**src/rtl/axil_mst_pkg.sv**
```systemverilog
// Shared constants for the AXI4-Lite single-outstanding master.
//   State encodings for the transaction FSM and AXI response/prot codes.
package axil_mst_pkg;

  // Transaction FSM state encodings
  localparam logic [2:0] ST_IDLE  = 3'd0;
  localparam logic [2:0] ST_WADDR = 3'd1;
  localparam logic [2:0] ST_WRESP = 3'd2;
  localparam logic [2:0] ST_RADDR = 3'd3;
  localparam logic [2:0] ST_RDATA = 3'd4;
  localparam logic [2:0] ST_RSP   = 3'd5;

  // AXI response and protection codes
  localparam logic [1:0] RESP_OKAY    = 2'b00;
  localparam logic [2:0] AXPROT_PLAIN = 3'b000;

endpackage

```
**src/rtl/axil_mst.sv**
```systemverilog
// AXI4-Lite master: converts a simple core request/response handshake into
// one AXI4-Lite read or write transaction at a time (no pipelining).
// Ports:
//   clk, rst             clock, asynchronous active-high reset
//   req_*                core request (valid/ready, we, addr, wdata, wstrb)
//   rsp_*                core response (valid/ready, rdata, err)
//   mst_axi_aw*/w*/b*    AXI4-Lite write address, write data, write response
//   mst_axi_ar*/r*       AXI4-Lite read address, read data
module axil_mst
  import axil_mst_pkg::*;
#(
  parameter int unsigned ADDR_W = 32,
  parameter int unsigned DATA_W = 32
) (
  input  logic                clk,
  input  logic                rst,
  input  logic                req_valid_i,
  output logic                req_ready_o,
  input  logic                req_we_i,
  input  logic [ADDR_W-1:0]   req_addr_i,
  input  logic [DATA_W-1:0]   req_wdata_i,
  input  logic [DATA_W/8-1:0] req_wstrb_i,
  output logic                rsp_valid_o,
  input  logic                rsp_ready_i,
  output logic [DATA_W-1:0]   rsp_rdata_o,
  output logic                rsp_err_o,
  output logic [ADDR_W-1:0]   mst_axi_awaddr,
  output logic [2:0]          mst_axi_awprot,
  output logic                mst_axi_awvalid,
  input  logic                mst_axi_awready,
  output logic [DATA_W-1:0]   mst_axi_wdata,
  output logic [DATA_W/8-1:0] mst_axi_wstrb,
  output logic                mst_axi_wvalid,
  input  logic                mst_axi_wready,
  input  logic [1:0]          mst_axi_bresp,
  input  logic                mst_axi_bvalid,
  output logic                mst_axi_bready,
  output logic [ADDR_W-1:0]   mst_axi_araddr,
  output logic [2:0]          mst_axi_arprot,
  output logic                mst_axi_arvalid,
  input  logic                mst_axi_arready,
  input  logic [DATA_W-1:0]   mst_axi_rdata,
  input  logic [1:0]          mst_axi_rresp,
  input  logic                mst_axi_rvalid,
  output logic                mst_axi_rready
);

  localparam int unsigned STRB_W = DATA_W / 8;

  logic [2:0]        state_q, state_d;
  logic              req_ready_d, rsp_valid_d, rsp_err_d;
  logic [DATA_W-1:0] rsp_rdata_d;
  logic              awvalid_d, wvalid_d, bready_d, arvalid_d, rready_d;
  logic [ADDR_W-1:0] awaddr_d, araddr_d;
  logic [DATA_W-1:0] wdata_d;
  logic [STRB_W-1:0] wstrb_d;

  logic [ADDR_W-1:0] addr_aligned_c;
  logic              aw_fire_c, w_fire_c;

  // AXI-Lite is word-addressed here: drop the byte offset
  assign addr_aligned_c = {req_addr_i[ADDR_W-1:2], 2'b00};
  assign aw_fire_c      = mst_axi_awvalid & mst_axi_awready;
  assign w_fire_c       = mst_axi_wvalid & mst_axi_wready;

  assign mst_axi_awprot = AXPROT_PLAIN;
  assign mst_axi_arprot = AXPROT_PLAIN;

  // State and output registers
  always_ff @(posedge clk or posedge rst) begin
    if (rst) begin
      state_q         <= ST_IDLE;
      req_ready_o     <= 1'b1;
      rsp_valid_o     <= 1'b0;
      rsp_err_o       <= 1'b0;
      rsp_rdata_o     <= '0;
      mst_axi_awvalid <= 1'b0;
      mst_axi_wvalid  <= 1'b0;
      mst_axi_bready  <= 1'b0;
      mst_axi_arvalid <= 1'b0;
      mst_axi_rready  <= 1'b0;
      mst_axi_awaddr  <= '0;
      mst_axi_araddr  <= '0;
      mst_axi_wdata   <= '0;
      mst_axi_wstrb   <= '0;
    end else begin
      state_q         <= state_d;
      req_ready_o     <= req_ready_d;
      rsp_valid_o     <= rsp_valid_d;
      rsp_err_o       <= rsp_err_d;
      rsp_rdata_o     <= rsp_rdata_d;
      mst_axi_awvalid <= awvalid_d;
      mst_axi_wvalid  <= wvalid_d;
      mst_axi_bready  <= bready_d;
      mst_axi_arvalid <= arvalid_d;
      mst_axi_rready  <= rready_d;
      mst_axi_awaddr  <= awaddr_d;
      mst_axi_araddr  <= araddr_d;
      mst_axi_wdata   <= wdata_d;
      mst_axi_wstrb   <= wstrb_d;
    end
  end

  // Next-state and next-output logic
  always_comb begin
    state_d     = state_q;
    req_ready_d = req_ready_o;
    rsp_valid_d = rsp_valid_o;
    rsp_err_d   = rsp_err_o;
    rsp_rdata_d = rsp_rdata_o;
    awvalid_d   = mst_axi_awvalid;
    wvalid_d    = mst_axi_wvalid;
    bready_d    = mst_axi_bready;
    arvalid_d   = mst_axi_arvalid;
    rready_d    = mst_axi_rready;
    awaddr_d    = mst_axi_awaddr;
    araddr_d    = mst_axi_araddr;
    wdata_d     = mst_axi_wdata;
    wstrb_d     = mst_axi_wstrb;

    case (state_q)
      ST_IDLE: begin
        if (req_valid_i) begin
          req_ready_d = 1'b0;
          if (req_we_i) begin
            awaddr_d  = addr_aligned_c;
            wdata_d   = req_wdata_i;
            wstrb_d   = req_wstrb_i;
            awvalid_d = 1'b1;
            wvalid_d  = 1'b1;
            state_d   = ST_WADDR;
          end else begin
            araddr_d  = addr_aligned_c;
            arvalid_d = 1'b1;
            state_d   = ST_RADDR;
          end
        end
      end

      // AW and W retire independently; leave only once both have fired
      ST_WADDR: begin
        if (aw_fire_c) awvalid_d = 1'b0;
        if (w_fire_c)  wvalid_d  = 1'b0;
        if ((!mst_axi_awvalid || aw_fire_c) && (!mst_axi_wvalid || w_fire_c)) begin
          bready_d = 1'b1;
          state_d  = ST_WRESP;
        end
      end

      ST_WRESP: begin
        if (mst_axi_bvalid && mst_axi_bready) begin
          bready_d    = 1'b0;
          rsp_valid_d = 1'b1;
          rsp_err_d   = (mst_axi_bresp != RESP_OKAY);
          rsp_rdata_d = '0;
          state_d     = ST_RSP;
        end
      end

      ST_RADDR: begin
        if (mst_axi_arready) begin
          arvalid_d = 1'b0;
          rready_d  = 1'b1;
          state_d   = ST_RDATA;
        end
      end

      ST_RDATA: begin
        if (mst_axi_rvalid && mst_axi_rready) begin
          rready_d    = 1'b0;
          rsp_valid_d = 1'b1;
          rsp_err_d   = (mst_axi_rresp != RESP_OKAY);
          rsp_rdata_d = mst_axi_rdata;
          state_d     = ST_RSP;
        end
      end

      ST_RSP: begin
        if (rsp_ready_i) begin
          rsp_valid_d = 1'b0;
          req_ready_d = 1'b1;
          state_d     = ST_IDLE;
        end
      end

      default: begin
        state_d     = ST_IDLE;
        req_ready_d = 1'b1;
      end
    endcase
  end

endmodule

```
**config.mk**
```make
export PLATFORM = ihp-sg13g2
export DESIGN_NAME = axil_mst
export DESIGN_NICKNAME = d
export VERILOG_FILES = /design/src/rtl/axil_mst_pkg.sv /design/src/rtl/axil_mst.sv
export SDC_FILE = /design/constraint.sdc
export NUM_CORES = 1
export LEC_CHECK = 0
export BUFFER_PORTS_ARGS = -buffer_cell sg13g2_buf_2
export CORE_MARGIN = 20
export CORE_UTILIZATION = 50
export DETAILED_ROUTE_END_ITERATION = 8
export PLACE_DENSITY = 0.84
export SYNTH_ARGS = -nofsm -noshare
export SYNTH_HDL_FRONTEND = slang
export SYNTH_SLANG_ARGS = --single-unit
export TNS_END_PERCENT = 50
```
**constraint.sdc**
```tcl
create_clock -name clk -period 6 [get_ports clk]
set_input_delay 1.5 -clock clk [delete_from_list [all_inputs] [get_ports clk]]
set_output_delay 1.5 -clock clk [all_outputs]
set_load 0.01 [all_outputs]
```
==> results of run 1 <==
## metal layers
| layer | part of all wire | up-vias | GRT usage | wire, um |
|---|---|---|---|---|
| Metal1 | - | 2191 | - | - |
| Metal2 | 0.52 | 1963 | 0.228 | 12500 |
| Metal3 | 0.47 | 36 | 0.156 | 11200 |
| Metal4 | 0.0068 | 0 | 0 | 163 |
| Metal5 | 0 | - | 0 | 0 |
## synthesized netlist by cell type, drive strengths merged
| library cell | number |
|---|---|
| inv | 45 |
| nand2 | 41 |
| a21oi | 9 |
| and2 | 3 |
| a221oi | 1 |
| tielo | 1 |
| buf | 31 |
| nor2b | 3 |
| a22oi | 6 |
| nand2b | 3 |
| and3 | 1 |
| or2 | 2 |
| nand3 | 1 |
| dfrbpq | 139 |
| nand4 | 1 |
| nor4 | 2 |
| nor2 | 5 |
| o21ai | 37 |
| a21o | 1 |
| mux2 | 98 |
## sequential cells by signal, indices dropped and copies added, names as in the netlist
name and count:
rsp_valid_o 1, mst_axi_wstrb 4, mst_axi_araddr 30, rsp_rdata_o 32, req_ready_o 1, mst_axi_awaddr 30
mst_axi_awvalid 1, mst_axi_wvalid 1, mst_axi_arvalid 1, rsp_err_o 1, mst_axi_bready 1, mst_axi_wdata 32
state_q 3, mst_axi_rready 1
## logic make-up (layout without fill, tap and decap cells)
kind of cell	after synthesis	in the layout	synth area share
AOI/OAI and AO/OA	54	54	0.0499
buffers and inverters	76	399	0.0667
DFF	139	139	0.660
muxes	98	98	0.172
other	1	10	0.000704
and+or+nand+nor	62	62	0.0501
## through the flow
| stage | worst slack, ps | std cells | hold slack, ps | utilization | instance area, um^2 |
|---|---|---|---|---|---|
| after floorplan | 1920 | 439 | 279 | - | 10400 |
| after global placement | 2950 | 702 | 286 | 0.626 | 12500 |
| after detailed placement | 2860 | 702 | 289 | 0.626 | 12500 |
| after CTS | 3240 | 762 | 297 | 0.704 | 14100 |
| after global routing | 3140 | 762 | 318 | 0.704 | 14100 |
| final | 3260 | 762 | 298 | 0.704 | 14100 |
## worst register-to-register path: stages, from the launching register on
cell	delay, ps
dfrbpq_1	240
inv_1	90
nand4_1	430
buf_1	230
buf_1	170
buf_1	180
buf_1	210
mux2_1	170
## report_power, final
part / switching [mW] / internal (mW)
Sequential: 0.138 / 1.77
Combinational: 0.374 / 0.440
Clock: 0.335 / 0.794
Total: 0.848 / 3.01
## how the worst max path moves through the flow
stage	startpoint	end	cells after the start
3_5_place_dp	req_valid_i	mst_axi_wdata[6]$_DFFE_PP0P_	7
3_3_place_gp	req_valid_i	mst_axi_wdata[8]$_DFFE_PP0P_	7
6_report	req_valid_i	mst_axi_wdata[4]$_DFFE_PP0P_	7
5_1_grt	req_valid_i	mst_axi_wdata[4]$_DFFE_PP0P_	7
4_1_cts	req_valid_i	mst_axi_wdata[3]$_DFFE_PP0P_	7
2_1_floorplan	rst	mst_axi_araddr[10]$_DFFE_PP0P_	1
## cells in the final DEF, fill, tap and decap left out
cell,count
a21o_1,1
nand2_1,41
mux2_1,98
dfrbpq_1,139
a21oi_2,1
nand3_1,1
nor2_1,4
buf_16,16
inv_1,56
a22oi_1,6
buf_1,47
nor4_2,2
or2_1,2
buf_2,247
o21ai_1,37
nor2b_2,1
nor2_2,1
and3_1,1
nor2b_1,2
nand4_1,1
and2_1,3
nand2b_1,3
tielo,10
a221oi_1,1
a21oi_1,8
buf_8,33
## final cells by class
cell class                      count  area (um^2)  area share
Multi-Input combinational cell    214         2810       0.200
Clock buffer                       49         1500       0.107
Sequential cell                   139         6810       0.484
Timing Repair Buffer              294         2580       0.183
Tie cell                           10         72.6     0.00515
Clock inverter                     11         59.9     0.00425
Inverter                           45          245      0.0174
==> out/qor.yml, run 1 <==
worstPathRequired_ps: 6240
critPathTopFamily: "buffers and inverters"
cts_tree: "built"
antenna_cells: 0
vdd_ir_drop_max_mv: 6.27
crit_buf_inv: 5
slowest_stage: "nand4_1"
fill_cells: 842
crit_path_end_kind: "flip-flop"
r2r_slack_ps: 4150
ys_seq_elements: 139
grt_remaining_overflow: 0
post-route-period-util: 0.457
grt_pass1_vias: 4745
clk_transition_reported_paths_ps: 20
wl_um: 23900
rsz0062_at_grt: "false"
startpoint_type: "primary input"
crit_chain: "buf_2, nand4_1, buf_1, buf_1, buf_1, buf_1, mux2_1"
cp_max_fo: 8
portBuffers: 247
arrival_ps: 2980
htree_levels: 5
grt_pass1_wl_um: 35400
cts.sink_count: 139
worst_slew_pin_slew_ps: 502
r2r_cells: 7
dieArea_um2: 33700
cellPowerDensity_nw_per_um2: 274
syn_area_um2: 10300
ys_types: 26
status: "finished, violations left"
start_util: 0.516
violations: "max-fanout violations"
pin_count: 260
drv_fanout: 1
p_leak_nw: 499
via_per_inst: 5.50
vias: 4190
numCtsBuffers: 49
hp-start: "rsp_rdata_o[23]$_DFFE_PP0P_"
core_area_um2: 20000
fin_skew_ps: 7.10
avgSynthCellArea_um2: 24.0
firstDrtPassIters: 4
insertion_delay_ps: 360
die_w_um: 184
fin_nets: 867
area_growth_pct: 36.5
taps: 0
whs_endpoint: "rsp_rdata_o[23]$_DFFE_PP0P_"
path_class: "in2reg"
gr-usage-all-layers: 0.0940
wl_per_cell_um: 31.3
place_congestion: 0.613
yosys-top-cells-area: "dfrbpq_1, mux2_1, o21ai_1"
r2r-end: "mst_axi_wdata[4]$_DFFE_PP0P_"
yosysSeqAreaShare: 0.660
slew_headroom: 0.800
post-cts-setup-buffer-count: 0
ant_nets: 0
finalSetupTns_ps: 0
drc_errors: 0
cpMostUsedCell: "buf_1"
holdBufCountCts: 0
finalCriticalPeriod_ps: 2740
die_h_um: 184
hold_violations: 0
fmax_ghz: 0.365
clock_path_buffers: 3
syn_inst: 430
cts-resized-gates: 0
holdPathStages: 2
drt_iter0_drc: 146
max_stage_delay_ps: 440
synth_top_cell_by_area: "dfrbpq_1"
clock-root-buffer: "buf_8"
hpwl_um: 19000
p_total_mw: 3.86
rows: 37
setup_viol: 0
hold_path_class: "reg2reg"
drv_slew: 0
cap_violations: 0
grt_max_degree: 17
synth_top_area_share: 0.660
yosysWarningCount: 1
rr_startpoint: "state_q[2]$_DFFE_PP0P_"
antenna_found_initial: 0
drive_above_1_share: 0.395
Note: power is estimated with default switching activity, not from simulation.
==> run 2: changes to the inputs <==
--- a/config.mk
+++ b/config.mk
@@ -7,9 +7,9 @@
 export LEC_CHECK = 0
 export BUFFER_PORTS_ARGS = -buffer_cell sg13g2_buf_2
 export CORE_MARGIN = 20
-export CORE_UTILIZATION = 50
+export CORE_UTILIZATION = 44
 export DETAILED_ROUTE_END_ITERATION = 8
-export PLACE_DENSITY = 0.84
+export PLACE_DENSITY = 0.78
 export SYNTH_ARGS = -nofsm -noshare
 export SYNTH_HDL_FRONTEND = slang
 export SYNTH_SLANG_ARGS = --single-unit
==> constraint.sdc (replaced) <==
create_clock -name clk -period 2.2 [get_ports clk]
set_input_delay 0.55 -clock clk [delete_from_list [all_inputs] [get_ports clk]]
set_output_delay 0.55 -clock clk [all_outputs]
set_load 0.01 [all_outputs]
==> run 2 against run 1 <==
- the run still ends with max-fanout violations unresolved
- cell count up 1.4%
- sequential share of layout area is 0.32 points lower
- register-to-register slack got worse by 3400 ps
- via count increased by 2.1%
- die area up 11%
- count of clock-buffer cells in the layout unchanged
- core utilization is 7.4 points lower
- first-iteration DRC count grew 11%
- global-route usage decreased by 0.51 points
- wire length grew 5.4%
- combinational power rose to 2.8 times the previous value
- critical path type is now reg2reg
- critical endpoint is now rsp_rdata_o[6]$_DFFE_PP0P_
- largest cell class unchanged
- largest power group unchanged
- highest routed layer unchanged
==> out/qor.yml, run 2 (synthesis gave the netlist of run 1 again) <==
status: "finished, violations left"
violations: "max-fanout violations"
firstDrtPassIters: 4
antenna_found_initial: 0
clk_transition_reported_paths_ps: 30
p_leak_nw: 641
dp.cells: 713
post-route-period-util: 0.676
worstPathRequired_ps: 2440
fill_cells: 1076
vias: 4279
via_per_inst: 5.54
placedInstanceArea_um2: 12600
rr_startpoint: "state_q[2]$_DFFE_PP0P_"
htree_levels: 5
cp_max_fo: 8
fmax_ghz: 0.672
hpwl_um: 19800
final_cells: 773
gr-usage-all-layers: 0.0889
taps: 0
finalSetupTns_ps: 0
grt_remaining_overflow: 0
wl_metal4_um: 244
hp-start: "rsp_rdata_o[25]$_DFFE_PP0P_"
cts_tree: "built"
wl_um: 25200
cellPowerDensity_nw_per_um2: 744
numCtsBuffers: 49
pin_count: 260
post-cts-setup-buffer-count: 0
path_class: "reg2reg"
fin_nets: 878
clock_path_buffers: 3
vdd_ir_drop_max_mv: 4.60
worst_slew_pin_slew_ps: 419
final_area_um2: 14200
timing.final.ws_setup_ps: 712
mostFrequentLayoutCells: "buf_2, dfrbpq_1, mux2_1, inv_1, buf_1"
r2r_slack_ps: 710
hold_violations: 0
crit_chain: "nor2b_1, a21oi_1, nor2b_1, buf_1, buf_2, o21ai_1"
cpMostUsedCell: "nor2b_1"
drv_fanout: 1
dieArea_um2: 37300
dr_wl_metal3_um: 11100
wl_metal2_um: 13900
p_total_mw: 10.5
slew_headroom: 0.833
cts.sink_count: 139
finalCriticalPeriod_ps: 1490
crit_path_end_kind: "flip-flop"
r2r-end: "rsp_rdata_o[6]$_DFFE_PP0P_"
holdPathStages: 2
grt_max_degree: 17
hold_path_class: "reg2reg"
rsz0062_at_grt: "false"
layout_commonest_cell: "buf_2"
drc_errors: 0
core_area_um2: 22500
area_growth_pct: 37.4
drv_slew: 0
holdBufCountCts: 0
dpl_worst_slack_ps: 529
drive_above_1_share: 0.398
whs_endpoint: "rsp_rdata_o[25]$_DFFE_PP0P_"
setup_viol: 0
wl_per_cell_um: 32.6
cap_violations: 0
clock-root-buffer: "buf_8"
die_w_um: 193
startpoint_type: "flip-flop"
start_util: 0.458
place_congestion: 0.605
drt_iter0_drc: 162
fin_skew_ps: 4.05
arrival_ps: 1730
ant_nets: 0
top_regs: "mst_axi_wdata: 32 flops, rsp_rdata_o: 32 flops"
die_h_um: 193
cts-resized-gates: 0
slowest_stage: "nor2b_1"
rows: 39
antenna_cells: 0
portBuffers: 247
r2r_cells: 6
insertion_delay_ps: 360
grt_pass1_wl_um: 36400
max_stage_delay_ps: 290
grt_pass1_vias: 4691
[run 2: worst max-delay path by stage]
stage	endpoint	from	depth (start not counted)
after global routing	rsp_rdata_o[12]$_DFFE_PP0P_	state_q[2]$_DFFE_PP0P_	6
after detailed placement	rsp_rdata_o[6]$_DFFE_PP0P_	mst_axi_bvalid	7
final	rsp_rdata_o[6]$_DFFE_PP0P_	state_q[2]$_DFFE_PP0P_	6
after floorplan	mst_axi_araddr[10]$_DFFE_PP0P_	rst	1
after global placement	mst_axi_araddr[17]$_DFFE_PP0P_	req_valid_i	6
after CTS	rsp_rdata_o[6]$_DFFE_PP0P_	state_q[2]$_DFFE_PP0P_	6
[run 2: power by group]
group / switching [mW] / total, mW / internal (mW)
Clock: 0.900 / 3.07 / 2.17
Combinational: 1.05 / 2.27 / 1.22
Sequential: 0.370 / 5.21 / 4.84
[run 2: critical path: cells and delay by family, from the launching register on]
kind,cells,cell delay [ps]
flops,1,250
compound gates,2,220
simple gates,2,540
buf+inv,2,340
[run 2: per-layer routing]
metal / share of wire / track usage / vias to the layer above
Metal1: - / - / 2215
Metal2: 0.55 / 0.227 / 2020
Metal3: 0.44 / 0.138 / 44
Metal4: 0.0097 / 0 / 0
Metal5: 0 / 0 / -
[run 2: metrics by stage]
stage | util | hold slack (ps)
after floorplan | - | 279
after global placement | 0.560 | 287
after detailed placement | 0.560 | 290
after CTS | 0.630 | 298
after global routing | 0.630 | 311
final | 0.630 | 295
[run 2: cell type report]
| class | count | area, um^2 | share of cell area |
|---|---|---|---|
| clock buffers | 49 | 1500 | 0.106 |
| clock inverters | 11 | 59.9 | 0.00422 |
| inverters | 45 | 247 | 0.0174 |
| multi-input cells | 214 | 2810 | 0.198 |
| flip-flops and latches | 139 | 6810 | 0.480 |
| tie cells | 10 | 72.6 | 0.00512 |
| repair buffers | 305 | 2670 | 0.189 |
==> run 3: changes to the inputs <==
--- a/config.mk
+++ b/config.mk
@@ -7,9 +7,9 @@
 export LEC_CHECK = 0
 export BUFFER_PORTS_ARGS = -buffer_cell sg13g2_buf_2
 export CORE_MARGIN = 20
-export CORE_UTILIZATION = 44
+export CORE_UTILIZATION = 49
 export DETAILED_ROUTE_END_ITERATION = 8
-export PLACE_DENSITY = 0.78
+export PLACE_DENSITY = 0.82
 export SYNTH_ARGS = -nofsm -noshare
 export SYNTH_HDL_FRONTEND = slang
 export SYNTH_SLANG_ARGS = --single-unit
==> constraint.sdc (replaced) <==
create_clock -name clk -period 1.4 [get_ports clk]
set_input_delay 0.35 -clock clk [delete_from_list [all_inputs] [get_ports clk]]
set_output_delay 0.35 -clock clk [all_outputs]
set_load 0.01 [all_outputs]
==> run 3 against run 2 <==
- the flow still finishes with violations (max-fanout violations)
- non-clock buffer count increased by 1
- power up 57%
- core utilization is 7.5 points higher
- clock skew is 14 ps higher
- worst hold slack worse by 160 ps
- largest cell class unchanged
==> out/qor.yml, run 3 (synthesis gave the netlist of run 1 again) <==
rsz0062_at_grt: "false"
layout_commonest_cell: "buf_2"
dr_wl_metal3_um: 12000
rows: 37
taps: 0
grt_pass1_vias: 4680
vias: 4233
die_h_um: 185
holdPathStages: 2
cpMostUsedCell: "buf_4"
r2r-end: "mst_axi_wstrb[1]$_DFFE_PP0P_"
via_per_inst: 5.47
hold_violations: 0
drv_fanout: 1
mostFrequentLayoutCells: "buf_2, dfrbpq_1, mux2_1, inv_1, buf_1"
p_leak_nw: 509
violations: "max-fanout violations"
status: "finished, violations left"
r2r_slack_ps: 140
max_stage_delay_ps: 240
slew_headroom: 0.907
fmax_ghz: 0.792
worst_slew_pin_slew_ps: 233
arrival_ps: 1500
fill_cells: 837
drive_above_1_share: 0.410
drv_slew: 0
post-route-period-util: 0.902
cp_max_fo: 8
grt_pass1_wl_um: 35000
grt_max_degree: 17
switching_share: 0.219
finalSetupTns_ps: 0
hpwl_um: 19400
switchingPower_mw: 3.64
area_growth_pct: 38.1
clock-root-buffer: "buf_8"
worstPathRequired_ps: 1640
startpoint_type: "flip-flop"
dieArea_um2: 34300
cellPowerDensity_nw_per_um2: 1170
crit_path_end_kind: "flip-flop"
clock_path_buffers: 3
whs_endpoint: "mst_axi_awvalid$_DFFE_PP0P_"
post-cts-setup-buffer-count: 0
drt_iter0_drc: 208
hold_path_class: "in2reg"
crit_chain: "inv_1, nand4_1, buf_4, buf_4, buf_1, mux2_1"
vdd_ir_drop_max_mv: 9.39
power_frac_seq: 0.495
fin_nets: 879
wl_per_cell_um: 31.5
ant_nets: 0
wl_um: 24400
clk_transition_reported_paths_ps: 30
rr_startpoint: "state_q[2]$_DFFE_PP0P_"
fin_skew_ps: 18.2
numCtsBuffers: 49
die_w_um: 185
grt_remaining_overflow: 0
holdBufCountCts: 0
gr-usage-all-layers: 0.0924
critPathTopFamily: "buffers and inverters"
pin_count: 260
firstDrtPassIters: 6
cts_tree: "built"
wl_metal4_um: 322
setup_viol: 0
p_total_mw: 16.6
antenna_cells: 0
wl_metal2_um: 12100
antenna_found_initial: 0
top_regs: "mst_axi_wdata: 32 flops, rsp_rdata_o: 32 flops"
p_comb_frac: 0.216
path_class: "reg2reg"
slowest_stage: "dfrbpq_1"
core_area_um2: 20200
crit_buf_inv: 4
htree_levels: 5
power.internal_mw: 13.0
portBuffers: 247
hp-start: "mst_axi_awready"
cts.sink_count: 139
place_congestion: 0.606
insertion_delay_ps: 370
finalCriticalPeriod_ps: 1260
drc_errors: 0
r2r_cells: 6
start_util: 0.510
cap_violations: 0
power_frac_clock: 0.290
cts-resized-gates: 0
## run 3: worst max path at each step
stage                                 from                        endpoint  depth (start not counted)
floorplan                              rst  mst_axi_araddr[10]$_DFFE_PP0P_                          1
global placement               req_valid_i    mst_axi_wdata[3]$_DFFE_PP0P_                          6
detailed placement             req_valid_i    mst_axi_wstrb[1]$_DFFE_PP0P_                          6
CTS                 state_q[2]$_DFFE_PP0P_    mst_axi_wstrb[1]$_DFFE_PP0P_                          6
global route        state_q[2]$_DFFE_PP0P_    mst_axi_wstrb[1]$_DFFE_PP0P_                          6
finish              state_q[2]$_DFFE_PP0P_    mst_axi_wstrb[1]$_DFFE_PP0P_                          6
## run 3: per-layer routing
layer,part of all wire,track usage,up-vias
Metal5,0,0,-
Metal2,0.50,0.214,1951
Metal4,0.013,0.00225,0
Metal3,0.49,0.160,69
Metal1,-,-,2213
## run 3: final cells by class
cell class	count	area [um^2]	share of cell area
Timing Repair Buffer	306	2740	0.192
Clock buffer	49	1500	0.106
Sequential cell	139	6810	0.478
Inverter	45	250	0.0176
Clock inverter	11	59.9	0.00420
Multi-Input combinational cell	214	2810	0.197
Tie cell	10	72.6	0.00509
## run 3: through the flow
step / hold slack [ps] / setup WS (ps) / cells / utilization / cell area [um^2]
after floorplan: 279 / 237 / 439 / - / 10400
after global placement: 287 / 100 / 714 / 0.628 / 12700
after detailed placement: 289 / 51.7 / 714 / 0.628 / 12700
after CTS: 116 / 154 / 774 / 0.705 / 14200
after global routing: 86.7 / 20.0 / 774 / 0.705 / 14200
final: 133 / 137 / 774 / 0.705 / 14200
## run 3: power groups by stage
stage	Clock [mW]	Sequential (mW)	Combinational, mW
after CTS	4.85	8.23	3.62
after global routing	5.05	8.35	3.86
after global placement	0	8.18	3.52
final	4.81	8.21	3.58
after floorplan	0	8.41	1.72
after detailed placement	0	8.23	3.63
## run 3: worst reg2reg max path: stages, from the launching register on
cell and delay [ps]:
dfrbpq_1 240, inv_1 100, nand4_1 180, buf_4 170, buf_4 120, buf_1 150
mux2_1 170
